<file path="src/rtl/riscv_main_ctrl.sv">
// Main control decoder for the single-cycle RV32I datapath: opcode -> registered control strobes.
// Optional macro CTRL_ILLEGAL_OP_EN adds a registered illegal_op flag for undecoded opcodes.
module riscv_main_ctrl #(
    parameter int OPCODE_W = 7,
    parameter int ALUOP_W  = 2
) (
    input  logic                clk,
    input  logic                rst_n,
    input  logic                instr_valid,
    input  logic [OPCODE_W-1:0] Opcode,
    output logic                ALUSrc,
    output logic                MemtoReg,
    output logic                RegtoMem,
    output logic                RegWrite,
    output logic                MemRead,
    output logic                MemWrite,
    output logic                Branch,
`ifdef CTRL_ILLEGAL_OP_EN
    output logic                illegal_op,
`endif
    output logic [ALUOP_W-1:0]  ALUOp
);

    localparam logic [OPCODE_W-1:0] OP_R_TYPE  = OPCODE_W'(7'b0110011);
    localparam logic [OPCODE_W-1:0] OP_I_TYPE  = OPCODE_W'(7'b0010011);
    localparam logic [OPCODE_W-1:0] OP_LOAD    = OPCODE_W'(7'b0000011);
    localparam logic [OPCODE_W-1:0] OP_S_TYPE  = OPCODE_W'(7'b0100011);
    localparam logic [OPCODE_W-1:0] OP_SB_TYPE = OPCODE_W'(7'b1100011);

    localparam logic [ALUOP_W-1:0] ALU_ADD = ALUOP_W'(2'b00);
    localparam logic [ALUOP_W-1:0] ALU_CMP = ALUOP_W'(2'b01);
    localparam logic [ALUOP_W-1:0] ALU_R   = ALUOP_W'(2'b10);
    localparam logic [ALUOP_W-1:0] ALU_I   = ALUOP_W'(2'b11);

    typedef struct packed {
        logic               alu_src;
        logic               mem_to_reg;
        logic               reg_to_mem;
        logic               reg_write;
        logic               mem_read;
        logic               mem_write;
        logic               branch;
        logic [ALUOP_W-1:0] alu_op;
    } ctrl_t;

    ctrl_t ctrl_d, ctrl_q;
    logic  illegal_d, illegal_q;

    // Opcode is only inspected under instr_valid, so an X opcode during a bubble never reaches the regs.
    always_comb begin
        ctrl_d    = '0;
        illegal_d = 1'b0;
        if (instr_valid) begin
            case (Opcode)
                OP_R_TYPE: begin
                    ctrl_d.reg_write = 1'b1;
                    ctrl_d.alu_op    = ALU_R;
                end
                OP_I_TYPE: begin
                    ctrl_d.alu_src   = 1'b1;
                    ctrl_d.reg_write = 1'b1;
                    ctrl_d.alu_op    = ALU_I;
                end
                OP_LOAD: begin
                    ctrl_d.alu_src    = 1'b1;
                    ctrl_d.mem_to_reg = 1'b1;
                    ctrl_d.reg_write  = 1'b1;
                    ctrl_d.mem_read   = 1'b1;
                    ctrl_d.alu_op     = ALU_ADD;
                end
                OP_S_TYPE: begin
                    ctrl_d.alu_src    = 1'b1;
                    ctrl_d.reg_to_mem = 1'b1;
                    ctrl_d.mem_write  = 1'b1;
                    ctrl_d.alu_op     = ALU_ADD;
                end
                OP_SB_TYPE: begin
                    ctrl_d.branch = 1'b1;
                    ctrl_d.alu_op = ALU_CMP;
                end
                default: illegal_d = 1'b1;
            endcase
        end
    end

    always_ff @(posedge clk or negedge rst_n) begin
        if (!rst_n) begin
            ctrl_q    <= '0;
            illegal_q <= 1'b0;
        end else begin
            ctrl_q    <= ctrl_d;
            illegal_q <= illegal_d;
        end
    end

    assign ALUSrc   = ctrl_q.alu_src;
    assign MemtoReg = ctrl_q.mem_to_reg;
    assign RegtoMem = ctrl_q.reg_to_mem;
    assign RegWrite = ctrl_q.reg_write;
    assign MemRead  = ctrl_q.mem_read;
    assign MemWrite = ctrl_q.mem_write;
    assign Branch   = ctrl_q.branch;
    assign ALUOp    = ctrl_q.alu_op;

`ifdef CTRL_ILLEGAL_OP_EN
    assign illegal_op = illegal_q;
`else
    logic unused_illegal;
    assign unused_illegal = illegal_q;
`endif

endmodule

</file>
<file path="config.mk">
export PLATFORM = ihp-sg13g2
export DESIGN_NAME = riscv_main_ctrl
export DESIGN_NICKNAME = d
export VERILOG_FILES = /design/src/rtl/riscv_main_ctrl.sv
export SDC_FILE = /design/constraint.sdc
export NUM_CORES = 1
export LEC_CHECK = 0
export BUFFER_PORTS_ARGS = -buffer_cell sg13g2_buf_4
export CAP_MARGIN = 25
export CORE_AREA = 24 24 87 90
export CTS_BUF_LIST = sg13g2_buf_4
export DETAILED_ROUTE_END_ITERATION = 16
export DIE_AREA = 0 0 111 114
export SKIP_LAST_GASP = 1
export SLEW_MARGIN = 20
export SYNTH_ARGS = -nofsm -noshare
export SYNTH_HDL_FRONTEND = slang
export SYNTH_SLANG_ARGS = --single-unit
</file>
<file path="constraint.sdc">
create_clock -name clk -period 0.92 [get_ports clk]
set_clock_uncertainty 0.15 [all_clocks]
set_input_delay 0.184 -clock clk [delete_from_list [all_inputs] [get_ports clk]]
set_output_delay 0.184 -clock clk [all_outputs]
set_load 0.1 [all_outputs]
</file>
<file path="ihp-sg13g2_excerpts/config.mk">
# From ihp-sg13g2/config.mk (excerpt)
# A value set with ?= is a default, which the design's own settings replace.
export DONT_USE_CELLS += \
sg13g2_lgcp_1 \
sg13g2_sighold \
sg13g2_slgcp_1 \
sg13g2_dfrbp_2
export IO_PLACER_V ?= Metal2
export IO_PLACER_H ?= Metal3
export MIN_ROUTING_LAYER    ?= Metal2
export MAX_ROUTING_LAYER    ?= Metal5
</file>
<file path="ihp-sg13g2_excerpts/tech.lef">
# From ihp-sg13g2/lef/sg13g2_tech.lef (excerpt)
LAYER Metal1
  TYPE ROUTING ;
  DIRECTION HORIZONTAL ;
  PITCH 0.42 ;
  WIDTH 0.16 ;
END Metal1
LAYER Metal2
  TYPE ROUTING ;
  DIRECTION VERTICAL ;
  PITCH 0.48 ;
  WIDTH 0.20 ;
END Metal2
LAYER Metal3
  TYPE ROUTING ;
  DIRECTION HORIZONTAL ;
  PITCH 0.42 ;
  WIDTH 0.20 ;
END Metal3
LAYER Metal4
  TYPE ROUTING ;
  DIRECTION VERTICAL ;
  PITCH 0.48 ;
  WIDTH 0.20 ;
END Metal4
LAYER Metal5
  TYPE ROUTING ;
  DIRECTION HORIZONTAL ;
  PITCH 0.42 ;
  WIDTH 0.20 ;
END Metal5
# From ihp-sg13g2/lef/sg13g2_stdcell.lef (excerpt)
SITE CoreSite
  CLASS CORE ;
  SIZE 0.48 BY 3.78 ;
END CoreSite
</file>
<file path="ihp-sg13g2_excerpts/setRC.tcl">
# From ihp-sg13g2/setRC.tcl (excerpt)
# kohm/um and pF/um, for estimates until the routed wires are extracted.
set_layer_rc -layer Metal2 -resistance 2.53519E-03 -capacitance 1.69121E-04
set_layer_rc -layer Metal3 -resistance 1.54329E-03 -capacitance 1.82832E-04
set_layer_rc -layer Metal4 -resistance 6.31424E-04 -capacitance 1.66454E-04
set_layer_rc -layer Metal5 -resistance 6.84051E-04 -capacitance 8.57431E-05
set_wire_rc -signal -resistance 2.07259E-03 -capacitance 1.73072E-04
set_wire_rc -clock -resistance 2.48603E-03 -capacitance 1.44812E-04
</file>
<file path="ihp-sg13g2_excerpts/cells.lib">
/* Excerpt of the cell library that the flow read, with its values unchanged. Cells: for some kinds
   of gate, the type with the most total area after synthesis of the first run. It also covers part
   of the worst setup path after layout of the first run. Some of that path's arcs have their delay
   table, in full. Other cells, attributes and tables are omitted. */
/* ihp-sg13g2/lib/sg13g2_stdcell_typ_1p20V_25C.lib */
library (sg13g2_stdcell_typ_1p20V_25C) {
  delay_model : table_lookup;
  capacitive_load_unit (1,pf);
  leakage_power_unit : "1pW";
  time_unit : "1ns";
  voltage_unit : "1V";
  nom_temperature : 25;
  nom_voltage : 1.2;
  operating_conditions (sg13g2_stdcell_typ_1p20V_25C) {
    process : 1;
    temperature : 25;
    voltage : 1.2;
  }
  lu_table_template (TIMING_DELAY_7x7ds1) {
    variable_1 : input_net_transition;
    variable_2 : total_output_net_capacitance;
  }
  cell (sg13g2_a21oi_1) {
    area : 9.072;
    cell_leakage_power : 114.477;
    pin (Y) {
      direction : "output";
      function : "!((A1*A2)+B1)";
      max_capacitance : 0.3;
    }
    pin (A1) {
      direction : "input";
      capacitance : 0.00301392;
      rise_capacitance : 0.00298592;
      fall_capacitance : 0.00304192;
    }
    pin (A2) {
      direction : "input";
      capacitance : 0.00304949;
      rise_capacitance : 0.00309582;
      fall_capacitance : 0.00300316;
    }
    pin (B1) {
      direction : "input";
      capacitance : 0.00287829;
      rise_capacitance : 0.0029488;
      fall_capacitance : 0.00280779;
    }
  }
  cell (sg13g2_buf_1) {
    area : 7.2576;
    cell_leakage_power : 110.317;
    pin (X) {
      direction : "output";
      function : "A";
      max_capacitance : 0.3;
    }
    pin (A) {
      direction : "input";
      capacitance : 0.00226339;
      rise_capacitance : 0.00229273;
      fall_capacitance : 0.00223405;
    }
  }
  cell (sg13g2_buf_4) {
    area : 14.5152;
    pin (X) {
      direction : "output";
      function : "A";
      max_capacitance : 1.2;
      timing () {
        related_pin : "A";
        timing_sense : positive_unate;
        timing_type : combinational;
        cell_rise (TIMING_DELAY_7x7ds1) {
          index_1 ("0.0186, 0.0966, 0.174, 0.3294, 0.6408, 1.263, 2.5074");
          index_2 ("0.001, 0.0936, 0.156, 0.2592, 0.432, 0.72, 1.2");
          values ( \
            "0.0708627, 0.146472, 0.190494, 0.262318, 0.382614, 0.582578, 0.915767", \
            "0.112562, 0.189354, 0.233147, 0.305124, 0.425221, 0.625319, 0.958699", \
            "0.142069, 0.221334, 0.264958, 0.336668, 0.456993, 0.657009, 0.989728", \
            "0.186016, 0.270647, 0.313167, 0.384914, 0.504516, 0.704125, 1.03711", \
            "0.250398, 0.343617, 0.387176, 0.458528, 0.576566, 0.774763, 1.10751", \
            "0.343592, 0.452729, 0.497676, 0.567669, 0.685707, 0.882699, 1.21466", \
            "0.476174, 0.609273, 0.659483, 0.731131, 0.84833, 1.04444, 1.3752" \
          );
        }
      }
    }
    pin (A) {
      direction : "input";
      capacitance : 0.00370215;
      rise_capacitance : 0.0038592;
      fall_capacitance : 0.00354511;
    }
  }
  cell (sg13g2_dfrbpq_1) {
    area : 48.9888;
    cell_leakage_power : 510.516;
    pin (Q) {
      direction : "output";
      function : "IQ";
      max_capacitance : 0.3;
    }
    pin (CLK) {
      direction : "input";
      capacitance : 0.00276968;
      rise_capacitance : 0.00296935;
      fall_capacitance : 0.00253673;
    }
    pin (D) {
      direction : "input";
      capacitance : 0.00141962;
      rise_capacitance : 0.00140953;
      fall_capacitance : 0.00142972;
    }
    pin (RESET_B) {
      direction : "input";
      capacitance : 0.00508666;
      rise_capacitance : 0.00509659;
      fall_capacitance : 0.00507838;
    }
    ff (IQ,IQN) {
      clear : "RESET_B'";
      clocked_on : "CLK";
      next_state : "D";
    }
  }
  cell (sg13g2_dfrbpq_2) {
    area : 50.8032;
    pin (Q) {
      direction : "output";
      function : "IQ";
      max_capacitance : 0.6;
      timing () {
        related_pin : "CLK";
        timing_sense : non_unate;
        timing_type : rising_edge;
        cell_rise (TIMING_DELAY_7x7ds1) {
          index_1 ("0.0186, 0.0966, 0.174, 0.3294, 0.6408, 1.263, 2.5074");
          index_2 ("0.001, 0.0468, 0.078, 0.1296, 0.216, 0.36, 0.6");
          values ( \
            "0.167479, 0.239245, 0.282804, 0.354412, 0.474129, 0.673521, 1.006", \
            "0.205028, 0.276785, 0.320311, 0.392013, 0.511729, 0.711206, 1.04357", \
            "0.230715, 0.302456, 0.345941, 0.417511, 0.537241, 0.736556, 1.0695", \
            "0.269105, 0.340814, 0.384362, 0.455974, 0.575667, 0.774967, 1.10725", \
            "0.3243, 0.396061, 0.439583, 0.511148, 0.630938, 0.830225, 1.16242", \
            "0.400433, 0.47233, 0.515871, 0.587529, 0.707205, 0.906748, 1.23883", \
            "0.502744, 0.575123, 0.618683, 0.690349, 0.810033, 1.00941, 1.34157" \
          );
        }
      }
    }
    pin (CLK) {
      direction : "input";
      capacitance : 0.00277906;
      rise_capacitance : 0.00297907;
      fall_capacitance : 0.00254571;
    }
    pin (D) {
      direction : "input";
      capacitance : 0.00142328;
      rise_capacitance : 0.00141333;
      fall_capacitance : 0.00143324;
    }
    pin (RESET_B) {
      direction : "input";
      capacitance : 0.00513072;
      rise_capacitance : 0.00514108;
      fall_capacitance : 0.00512209;
    }
    ff (IQ,IQN) {
      clear : "RESET_B'";
      clocked_on : "CLK";
      next_state : "D";
    }
  }
  cell (sg13g2_nor4_1) {
    area : 10.8864;
    cell_leakage_power : 99.7618;
    pin (Y) {
      direction : "output";
      function : "!(A+B+C+D)";
      max_capacitance : 0.3;
    }
    pin (A) {
      direction : "input";
      capacitance : 0.00298675;
      rise_capacitance : 0.0029524;
      fall_capacitance : 0.00302109;
    }
    pin (B) {
      direction : "input";
      capacitance : 0.003003;
      rise_capacitance : 0.00299387;
      fall_capacitance : 0.00301212;
    }
    pin (C) {
      direction : "input";
      capacitance : 0.00297233;
      rise_capacitance : 0.00298617;
      fall_capacitance : 0.00295848;
    }
    pin (D) {
      direction : "input";
      capacitance : 0.00283259;
      rise_capacitance : 0.00292446;
      fall_capacitance : 0.00274073;
    }
  }
}
</file>
; ---- Word level (Yosys, flattened, before mapping)
; Index checks and enable logic that the tools add are counted.
[op_classes]
n_eq_ne = 5
mux = 7
n_reduce_logical = 2
[op_table]
columns = cell, count
row1 = equality test 7 x 6 -> 1 bit (second input constant), 2
row2 = two-way mux 9 bit, 1
row3 = equality test 7 x 2 -> 1 bit (second input constant), 1
row4 = equality test 7 x 5 -> 1 bit (second input constant), 1
row5 = equality test 7 bit (second input constant), 1
row6 = one-hot mux 2 bit (3 select lines), 1
row7 = OR reduction 3 bit, 2
row8 = two-way mux 1 bit, 5
[totals]
regBits = 9
input_bits = 10
output_inout_bits = 9
word_cells = 22

; ---- Logic depth before layout (Yosys ltp)
; Gate-level depths: netlist of the first run.
[depth]
ltp_word = 4
mapped_depth = 3
depth_no_buf = 3

; ---- Worst setup path after synthesis of the first run
; OpenSTA, ideal clock, no wires.
[synth_timing]
path_type = register to output
start = reg, netlist name MemRead
end = out MemtoReg
arrival_time_ns = 0.860
slack_ns = -0.274
stages_incl_launch_ff = 2
path_cell_list = dfrbpq_1 -> buf_1
[synth_lines]
columns = element, line
row1 = "end, declared", 12  ; output logic MemtoReg,

; ---- Worst setup path after layout of the first run
[layout_timing]
start = reg ctrl_q (netlist bit MemWrite)
end = out MemWrite
[layout_lines]
columns = element, line
row1 = "start, declared", 46  ; ctrl_t ctrl_d, ctrl_q;
row2 = "start signal, assigned", 91  ; ctrl_q <= ctrl_d;
row3 = "end, declared", 16  ; output logic MemWrite,
; No word-level cell between the ends.

; ---- Cells and area after synthesis of the first run, for the excerpt's cell types
[synth_cell_usage]
columns = lib_cell, count, area_um2
row1 = dfrbpq_1, 7, 342.9
row2 = nor4_1, 2, 21.8
row3 = a21oi_1, 2, 18.1
row4 = buf_1, 2, 14.5
row5 = types not in the excerpt (8), 11, 96.2
row6 = all cells, 24, 493.5

; ---- Cell delays on the worst setup path of the routed design of the first run
; Extracted parasitics: loads include the wires, and delays are computed at the effective capacitance, not at the whole load.
[layout_launch]
path_type = register to output
launch_clk_at_ns = 0.1577
[layout_arcs]
columns = lib_cell, arc, edge_in_out, wire_delay_in_ns, input_transition_ns, fanout, load_cap_pF, cell_delay_ns
row1 = dfrbpq_2, CLK -> Q, rise -> rise, 0.0000, 0.0314, 2, 0.0099, 0.1876
row2 = buf_4, A -> X, rise -> rise, 0.0001, 0.0346, 1, 0.1049, 0.1621
[layout_capture]
arrival_time_ns = 0.5093
required_time_ns = 0.5860
slack_ns = 0.0767

==> results_dict.tcl, run 1 <==
set metrics [dict create \
    cts_hold_buffers 0 \
    synth.top_cell.area_share 0.695 \
    start_util 0.130 \
    crit_slowest_cell "dfrbpq_2" \
    pre_cts_slack_ps -18.8 \
    min_period_ps 843 \
    cts_tree "built" \
    clk_pin_slew_ps 30 \
    synth_flop_cell "dfrbpq_1" \
    critPathLaunchType "register" \
    critPathMaxStageDelay_ps 190 \
    setup_viol 0 \
    antenna_cells 0 \
    yosysTopAreaCell "dfrbpq_1" \
    ctsResizeCount 0 \
    final_max_slew_viol_count 0 \
    cts_buffers 3 \
    ant_nets 0 \
    status "completed" \
    die_area_sq_mm 0.0127 \
    routed_wirelength_mm 1.18 \
    hold_viol 0 \
    gr-usage-metal4 0 \
    synth.distinct_cells 12 \
    yosysMostFrequentCell "dfrbpq_1" \
    cts_sinks 7 \
    grt_use_total 0.0149 \
    ys_warn_count 1 \
    grt_start_max_net_pins 8 \
    worst_ep_arrival_time_ps 510 \
    avgSynthCellArea_sq_um 20.6 \
    p_leak_nw 192 \
    io_pins 19 \
    postLayoutSetupSlackWorst_ps 76.7 \
    crit_chain "buf_4" \
    syn_to_final_growth_pct 63.6 \
    endpoint_kind "output port" \
    crit_start "MemWrite$_DFF_PN0_" \
    worstPathRequired_ps 590 \
    fp.dieH_um 114 \
    critPathBufInv 1 \
    fin_setup_tns_ps 0 \
    rows 16 \
    max_freq_mhz 1190 \
    via_count 224 \
    placed_area_sq_um 758 \
    fin_nets 56 \
    drt-pass1-iter-count 3 \
    grt_pass1_vias 284 \
    syn_inst 24 \
    first_iter_violations 6 \
    grtUsagemetal3 0.0310 \
    endpoint "MemWrite" \
    post-route-period-util 0.917 \
    power.density_mw_per_mm2 803 \
    grt_pass1_wl_mm 1.84 \
    port_buffers 18 \
    tap_cells 0 \
    worstHoldPathType "primary input to register" \
    synthTopCellsByArea "dfrbpq_1 69%, nor4_1 4.4%, a21oi_1 3.7%, nor2b_1 3.7%, nor3_1 3.7%" \
    grt_overflow_total 0 \
    gp_congestion 0.539 \
    syn-num-nets 34 \
    use_metal2 0.0278 \
    placed_cells 41 \
    grt_antenna_before_repair 0 \
    synth_seq_area_share 0.695 \
    die_w_um 111 \
    cts_root_buf "buf_4" \
    drv_cap 0 \
    clock_path_buffers 2 \
    ir_worst_vdd_v 0.000504 \
    htree_levels 1 \
    ys_ff_latch 7 \
    crit_cells 1 \
    core_region_area_sq_mm 0.00380 \
    grt-busiest-layer "Metal3" \
    drv_fanout 0 \
    final_cell_area_sq_um 807 \
    viasPerCell 4.98 \
    drc 0 \
    drive_above_1_share 0.556 \
    path_max_fanout 2 \
    rsz0062_at_grt "no" \
    critPathKind "register to output port" \
    routedWlPerCell_um 26.3 \
    tightest_slew_ps 122 \
    syn-cell-area_sq_um 494 \
    crit_family "flip-flops" \
    fin_cells 45 \
    postCtsSetupRepairBufs 0 \
    max_slew_margin 0.951 \
]
==> layer usage <==
metal   wire length, um  part of all wire  up-vias
Metal1                -                 -      128
Metal2              419              0.35       96
Metal3              764              0.65        0
Metal4                0                 0        0
Metal5                0                 0        -
==> state kept, by name, summed over array words and instances (netlist names) <==
name / cells
ALUSrc: 1
MemRead: 1
RegWrite: 1
ALUOp: 2
Branch: 1
MemWrite: 1
==> final cells by class <==
class	count	area, sq um
fillers	273	3000
flip-flops and latches	7	347
repair buffers	19	276
clock buffers	3	43.5
clock inverters	1	5.44
multi-input cells	13	125
inverters	2	10.9
==> metrics by stage <==
stage                     total power, mW  utilization  hold WS [ps]
after floorplan                     0.433            -          92.7
after global routing                0.678        0.212          28.3
after global placement              0.464        0.199           188
after detailed placement            0.465        0.199           188
after CTS                           0.651        0.212          20.0
final                               0.649        0.212          21.4
==> worst min path at each step <==
stage          startpoint                  to  depth (start not counted)
4_1_cts         Opcode[5]   MemRead$_DFF_PN0_                          2
2_1_floorplan   Opcode[6]  ALUOp[1]$_DFF_PN0_                          1
3_3_place_gp    Opcode[5]   MemRead$_DFF_PN0_                          2
3_5_place_dp    Opcode[5]   MemRead$_DFF_PN0_                          2
5_1_grt         Opcode[5]   MemRead$_DFF_PN0_                          2
6_report        Opcode[5]   MemRead$_DFF_PN0_                          2
==> power by group <==
part           switching, mW  internal, mW  total [mW]
registers           0.000332         0.414       0.414
clock network         0.0656         0.122       0.188
logic                 0.0212        0.0251      0.0463
total                 0.0870         0.561       0.649
==> logic make-up after synthesis <==
| family | count (synthesis) | share of synthesized area |
|---|---|---|
| flip-flops | 7 | 0.695 |
| AO/OA/AOI/OAI | 2 | 0.0368 |
| buffers and inverters | 4 | 0.0515 |
| AND/OR/NAND/NOR | 11 | 0.217 |
==> placed cells by master, fill, tap and decap left out, drive strengths merged <==
master and instances:
buf 22, dfrbpq 7, inv 3, nor3 2, nor2b 2, nor4 2
a21oi 2, nor2 2, nand4 1, nand2 1, nand3b 1
Power figures use the tool's default switching activity.
==> run 2: changes to the inputs <==
CELL_PAD_IN_SITES_DETAIL_PLACEMENT = 1   (was not set)
CELL_PAD_IN_SITES_GLOBAL_PLACEMENT = 1   (was not set)
PLACE_DENSITY_LB_ADDON = 0.1   (was not set)
==> run 2 against run 1 <==
  * Sequential power about the same
  * Largest power group unchanged
  * Combinational power hardly changed
  * Highest routed layer unchanged
  * Clock power is essentially flat
  * Critical endpoint unchanged
  * Cell count is the same
  * Global-route usage up 0.082 points
  * Count of clock-buffer cells in the layout unchanged
  * Final area did not move
  * Utilization did not move
  * Via count grew 3.1%
  * Non-clock buffer count unchanged
  * Total power up 0.40%
==> results_dict.tcl, run 2 (synthesized netlist as in run 1, its figures left out) <==
set metrics [dict create \
    rsz0062_at_grt "no" \
    tightest_slew_ps 126 \
    worst_ep_arrival_time_ps 510 \
    routed_wirelength_mm 1.32 \
    cts_root_buf "buf_4" \
    nFillCells 288 \
    pre_cts_slack_ps -46.4 \
    metal2_length_um 469 \
    endpoint_kind "output port" \
    die_w_um 111 \
    grt_antenna_before_repair 0 \
    cts_hold_buffers 0 \
    p_leak_nw 188 \
    critPathLaunchType "register" \
    switchingPower_mw 0.0896 \
    max_freq_mhz 1180 \
    placed_cells 41 \
    postCtsSetupRepairBufs 0 \
    crit_chain "buf_4" \
    final_cell_area_sq_um 807 \
    power_frac_clock 0.292 \
    start_util 0.130 \
    syn_to_final_growth_pct 63.6 \
    critPathBufInv 1 \
    final_max_slew_viol_count 0 \
    crit_family "flip-flops" \
    grt_start_max_net_pins 8 \
    first_iter_violations 11 \
    largest_reg_flops 2 \
    critPathKind "register to output port" \
    min_period_ps 846 \
    clock_path_buffers 2 \
    drc 0 \
    p_sw_frac 0.138 \
    ir_worst_vdd_v 0.000916 \
    tap_cells 0 \
    mostFrequentLayoutCells "22 x buf_4, 5 x dfrbpq_1, 3 x inv_1" \
    postLayoutSetupSlackWorst_ps 74.3 \
    io_pins 19 \
    cts_tree "built" \
    drv_fanout 0 \
    grt_use_total 0.0157 \
    power.share.sequential 0.636 \
    via_count 231 \
    wl_metal4_um 0 \
    ctsResizeCount 0 \
    cts_buffers 3 \
    hold-worst-slack_ps 23.0 \
    internal_power_mw 0.561 \
    die_area_sq_mm 0.0127 \
    rows 16 \
    grt_overflow_total 0 \
    hold_viol 0 \
    fin_cells 45 \
    layout_commonest_cell "buf_4" \
    drt-pass1-iter-count 2 \
    cts_sinks 7 \
    post-route-period-util 0.919 \
    port_buffers 18 \
    placed_area_sq_um 758 \
    worstHoldPathType "primary input to register" \
    total_power_mw 0.651 \
    route.metal3.wl_um 847 \
    gp_congestion 0.529 \
    critPathMaxStageDelay_ps 190 \
    setup_viol 0 \
    routedWlPerCell_um 29.3 \
    drv_cap 0 \
    core_region_area_sq_mm 0.00380 \
    drive_above_1_share 0.556 \
    ant_nets 0 \
    viasPerCell 5.13 \
    htree_levels 1 \
    pwr-share-comb 0.071 \
    fp.dieH_um 114 \
    status "completed" \
    fin_setup_tns_ps 0 \
    fin_nets 56 \
    grt_pass1_vias 267 \
    path_max_fanout 2 \
    worstPathRequired_ps 590 \
    crit_slowest_cell "dfrbpq_2" \
    clk_pin_slew_ps 30 \
    max_slew_margin 0.950 \
    antenna_cells 0 \
    utilization 0.212 \
    grt_pass1_wl_mm 1.92 \
    power.density_mw_per_mm2 806 \
]
[run 2: power groups by stage]
stage / Sequential [mW] / Combinational (mW) / Clock, mW
after floorplan: 0.424 / 0.00872 / 0
after global placement: 0.418 / 0.0461 / 0
after detailed placement: 0.419 / 0.0471 / 0
after CTS: 0.414 / 0.0471 / 0.197
after global routing: 0.414 / 0.0506 / 0.207
final: 0.414 / 0.0464 / 0.190
[run 2: path summary, 6_finish.rpt]
kind	slack (ps)	to	depth (start not counted)	start
worst max-delay path	70	MemWrite	1	MemWrite$_DFF_PN0_
worst min-delay path	20	MemRead$_DFF_PN0_	2	Opcode[5]
max in group asynchronous	520	RegWrite$_DFF_PN0_	1	rst_n
min in group asynchronous	80	MemRead$_DFF_PN0_	1	rst_n
[run 2: layout make-up]
type	count	area, sq um	area share
Inverter	2	10.9	0.0135
Clock buffer	3	43.5	0.0539
Multi-Input combinational cell	13	125	0.155
Clock inverter	1	5.44	0.00674
Timing Repair Buffer	19	276	0.342
Sequential cell	7	347	0.429
[run 2: metal layers]
metal | vias up | global-route usage | part of all wire
Metal1 | 129 | - | -
Metal2 | 102 | 0.0289 | 0.36
Metal3 | 0 | 0.0330 | 0.64
Metal4 | 0 | 0 | 0
Metal5 | - | 0 | 0
